### src/rtl/demux_rr_ctrl.sv
// Round-robin scheduler steering one source stream to four destinations.
// Grants a destination for up to BURST beats or until the packet's last word.
module demux_rr_ctrl #(
   parameter int DW    = 8,
   parameter int BURST = 4
) (
   input  logic          clk,
   input  logic          rst_n,
   input  logic          en,
   input  logic [3:0]    dest_en,
   input  logic          in_valid,
   input  logic [DW-1:0] in_data,
   input  logic          in_last,
   output logic          in_ready,
   input  logic [3:0]    out_ready,
   output logic [3:0]    out_valid,
   output logic [DW-1:0] out_data,
   output logic [1:0]    sel,
   output logic          busy,
   output logic [15:0]   word_cnt
);

   typedef enum logic [1:0] {
      IDLE = 2'd0,
      SEEK = 2'd1,
      XFER = 2'd2
   } state_e;

   state_e      state_q, state_d;
   logic [1:0]  sel_q, sel_d;
   logic [7:0]  beat_q, beat_d;
   logic [15:0] wcnt_q, wcnt_d;
   logic        fresh_q, fresh_d;
   logic [1:0]  start;
   logic [1:0]  pick;
   logic        beat;
   logic        burst_end;

   assign beat      = (state_q == XFER) & in_valid & out_ready[sel_q];
   assign burst_end = beat & (in_last | (beat_q == 8'(BURST - 1)));

   // fresh_q forces the first scan after reset to begin at destination 0
   assign start = fresh_q ? 2'd0 : sel_q + 2'd1;

   always_comb begin
      pick = start;
      for (int k = 3; k >= 0; k--) begin
         if (dest_en[start + 2'(k)]) begin
            pick = start + 2'(k);
         end
      end
   end

   always_ff @(posedge clk) begin
      if (!rst_n) begin
         state_q <= IDLE;
         sel_q   <= 2'd0;
         beat_q  <= 8'd0;
         wcnt_q  <= 16'd0;
         fresh_q <= 1'b1;
      end else begin
         state_q <= state_d;
         sel_q   <= sel_d;
         beat_q  <= beat_d;
         wcnt_q  <= wcnt_d;
         fresh_q <= fresh_d;
      end
   end

   always_comb begin
      state_d = state_q;
      sel_d   = sel_q;
      beat_d  = beat_q;
      wcnt_d  = wcnt_q;
      fresh_d = fresh_q;
      unique case (state_q)
         IDLE: begin
            if (en) state_d = SEEK;
         end
         SEEK: begin
            if (!en) begin
               state_d = IDLE;
            end else if (|dest_en) begin
               state_d = XFER;
               sel_d   = pick;
               beat_d  = 8'd0;
               fresh_d = 1'b0;
            end
         end
         XFER: begin
            if (beat) begin
               beat_d = beat_q + 8'd1;
               wcnt_d = wcnt_q + 16'd1;
               if (burst_end) state_d = en ? SEEK : IDLE;
            end
         end
         default: state_d = IDLE;
      endcase
   end

   always_comb begin
      in_ready  = 1'b0;
      out_valid = 4'b0000;
      out_data  = in_data;
      busy      = 1'b0;
      if (state_q == XFER) begin
         in_ready         = out_ready[sel_q];
         out_valid[sel_q] = in_valid;
         busy             = 1'b1;
      end
   end

   assign sel      = sel_q;
   assign word_cnt = wcnt_q;

endmodule

### config.mk
export PLATFORM = ihp-sg13g2
export DESIGN_NAME = demux_rr_ctrl
export DESIGN_NICKNAME = d
export VERILOG_FILES = /design/src/rtl/demux_rr_ctrl.sv
export SDC_FILE = /design/constraint.sdc
export NUM_CORES = 1
export LEC_CHECK = 0
export ABC_AREA = 1
export BUFFER_PORTS_ARGS = -buffer_cell sg13g2_buf_2
export CORE_ASPECT_RATIO = 1.25
export CORE_UTILIZATION = 29
export CTS_BUF_LIST = sg13g2_buf_16
export DETAILED_ROUTE_END_ITERATION = 6
export SLEW_MARGIN = 0
export SYNTH_ARGS = -nofsm -noshare
export SYNTH_HDL_FRONTEND = slang
export SYNTH_SLANG_ARGS = --single-unit
### constraint.sdc
create_clock -name clk -period 2 [get_ports clk]
set_clock_uncertainty 0.1 [all_clocks]
set_input_delay 0.1 -clock clk [delete_from_list [all_inputs] [get_ports clk]]
set_output_delay 0.1 -clock clk [all_outputs]
set_load 0.05 [all_outputs]
==> metrics <==
outcome=completed; Fmax=604 MHz; sequential-to-total area share from yosys stat=45.0%; Sink Count=29; Max Cap Violations=0; hold buffers post-CTS=0; commonest non-fill, non-tap cells in the layout=36 x buf_2, 34 x nor2_1, 32 x inv_1; CP endpoint kind=register; grt ovf=0; Leakage=422 nW; max-fanout violation count=0; Power Total=1.77 mW; I/O Buffers=36; routability congestion estimate=0.464; synthesis-to-layout area growth=26.7%; dpl hpwl=4.62 mm; worst-case clock buffer depth=2; Cells after Synth=227; vias in the first global route=1600; final critical-path share of the clock period=82.8%; pre-CTS setup slack=0.363 ns; Reg2Reg Depth=10; Max Slew Vio Count=0; Filler cells=696; fin cells=298; Final Core Density=38.1%; setup repair bufs after CTS=0; Tapcell Cnt=0; die area=19500 um^2; Slew headroom=88.7%; Final min period=1.66 ns; synthesized cell area=3160 um^2; CTS buffer count=9; worst-path fanout max=6; Die X=128 um; Worst-path clk slew=0.02 ns; fin nets=318; CP Launch Type=register; wire length on Metal3=2.23 mm; row cnt=30; wire per inst=19.1 um; Hold Slack=0.0369 ns; Worst-Margin Slew=0.284 ns; commonest non-fill, non-tap cell in the layout=buf_2; worst path required time=1.94 ns; Max VDD drop=5.51 mV; PD cells=442 nW/um^2; Metal4 wire length=114 um; Die Height=152 um; hold crit path type=in2reg; IO Count=53; total placed instance area=3570 um^2; initial antenna violation count=0; Yosys cell types=27; TritonCTS clock tree=done; initial drt markers=136; Ys Warns=1; ratio of cells with drive above 1 in the final layout=22.5%; vias per cell=5.22; Total Routing Usage GR=4.40%; Worst Hold Depth=2; FF+latch count, synth=29; syn_area_per_cell=13.9 um^2; final wirelength=5.70 mm; number of remaining DRC errors=0; initial core utilization=30.1%; largest net degree at the start of global routing=9; DRT antenna net count=0; Final Cell Area=4000 um^2; # setup viols final=0; Worst-Skew Late Latency=0.16 ns; setup TNS=0 ns; TritonRoute pass-1 iters=4; H-Tree Depth=3; Core Region=10500 um^2; ANT cells=0; WL Metal2=3.36 mm; clk root buf=buf_16; critical path type=reg2reg; post-CTS sizing=0; total number of vias=1556; Setup WS post-layout=0.344 ns; placed cells=286; final hold vios=0; first-pass GRT wire length=9.50 mm; RSZ-0062 raised after global routing=no; Arr. time, crit path=1.59 ns
cell families (layout without fill, tap and decap cells):
logic type,after synthesis,count (layout),share of synthesized area [%]
AND/OR/NAND/NOR,131,131,36.8
buffers and inverters,44,87,11.4
AO/OA/AOI/OAI,21,21,6.03
other,1,29,0.230
flip-flops,29,29,45.0
XOR/XNOR,1,1,0.460
metal layers:
layer / vias to the layer above / global-route usage [%] / share of wire [%]
Metal1: 867 / - / -
Metal3: 23 / 6.38 / 39
Metal2: 666 / 11.6 / 59
Metal5: - / 0 / 0
Metal4: 0 / 0.0697 / 2.0
worst paths after layout:
kind	start	endpoint	slack [ns]
setup / recovery	sel[0]	word_cnt[15]	0.34
hold / removal	rst_n	fresh_q	0.04
hold reg to reg	beat_q[1]	beat_q[1]	0.18
setup reg to reg	sel[0]	word_cnt[15]	0.34
report_power, final:
| part | internal, mW | total, mW | switching [mW] |
|---|---|---|---|
| sequential | 0.793 | 0.798 | 0.00518 |
| combinational | 0.0290 | 0.0856 | 0.0566 |
| clock | 0.656 | 0.883 | 0.226 |
| total | 1.48 | 1.77 | 0.288 |
final cells by class:
class	count	area [um^2]	area share (%)
flip-flops and latches	29	1420	35.5
tie cells	29	210	5.26
clock buffers	9	408	10.2
multi-input cells	153	1370	34.2
inverters	33	205	5.13
repair buffers	42	370	9.26
clock inverters	3	16.3	0.408
sequential cells by signal, summed over array words and instances (netlist names):
register / flops
fresh_q: 1
state_q: 2
sel: 2
beat_q: 8
word_cnt: 16
Yosys cell counts (all sizes together):
library cell | count | area (um^2)
nor2 | 42 | 334
inv | 33 | 205
dfrbpq | 29 | 1420
nor3 | 29 | 285
nand2 | 26 | 207
nand3 | 14 | 127
buf | 11 | 156
o21ai | 11 | 99.8
a21oi | 10 | 90.7
nor2b | 7 | 67.1
nand4 | 5 | 54.4
and2 | 2 | 18.1
nand2b | 2 | 23.6
nor4 | 2 | 21.8
and3 | 1 | 12.7
nand3b | 1 | 12.7
tiehi | 1 | 7.26
xnor2 | 1 | 14.5
worst max-delay path: stages, from the launching register on:
cell and delay (ns):
dfrbpq_1 0.22, buf_1 0.16, nand3_1 0.12, nand2_2 0.06, nor2_2 0.05, nor3_2 0.13
nand4_1 0.21, nor3_2 0.18, nand3_1 0.15, nand2b_2 0.05, nor2b_2 0.09
Power figures use the tool's default switching activity.
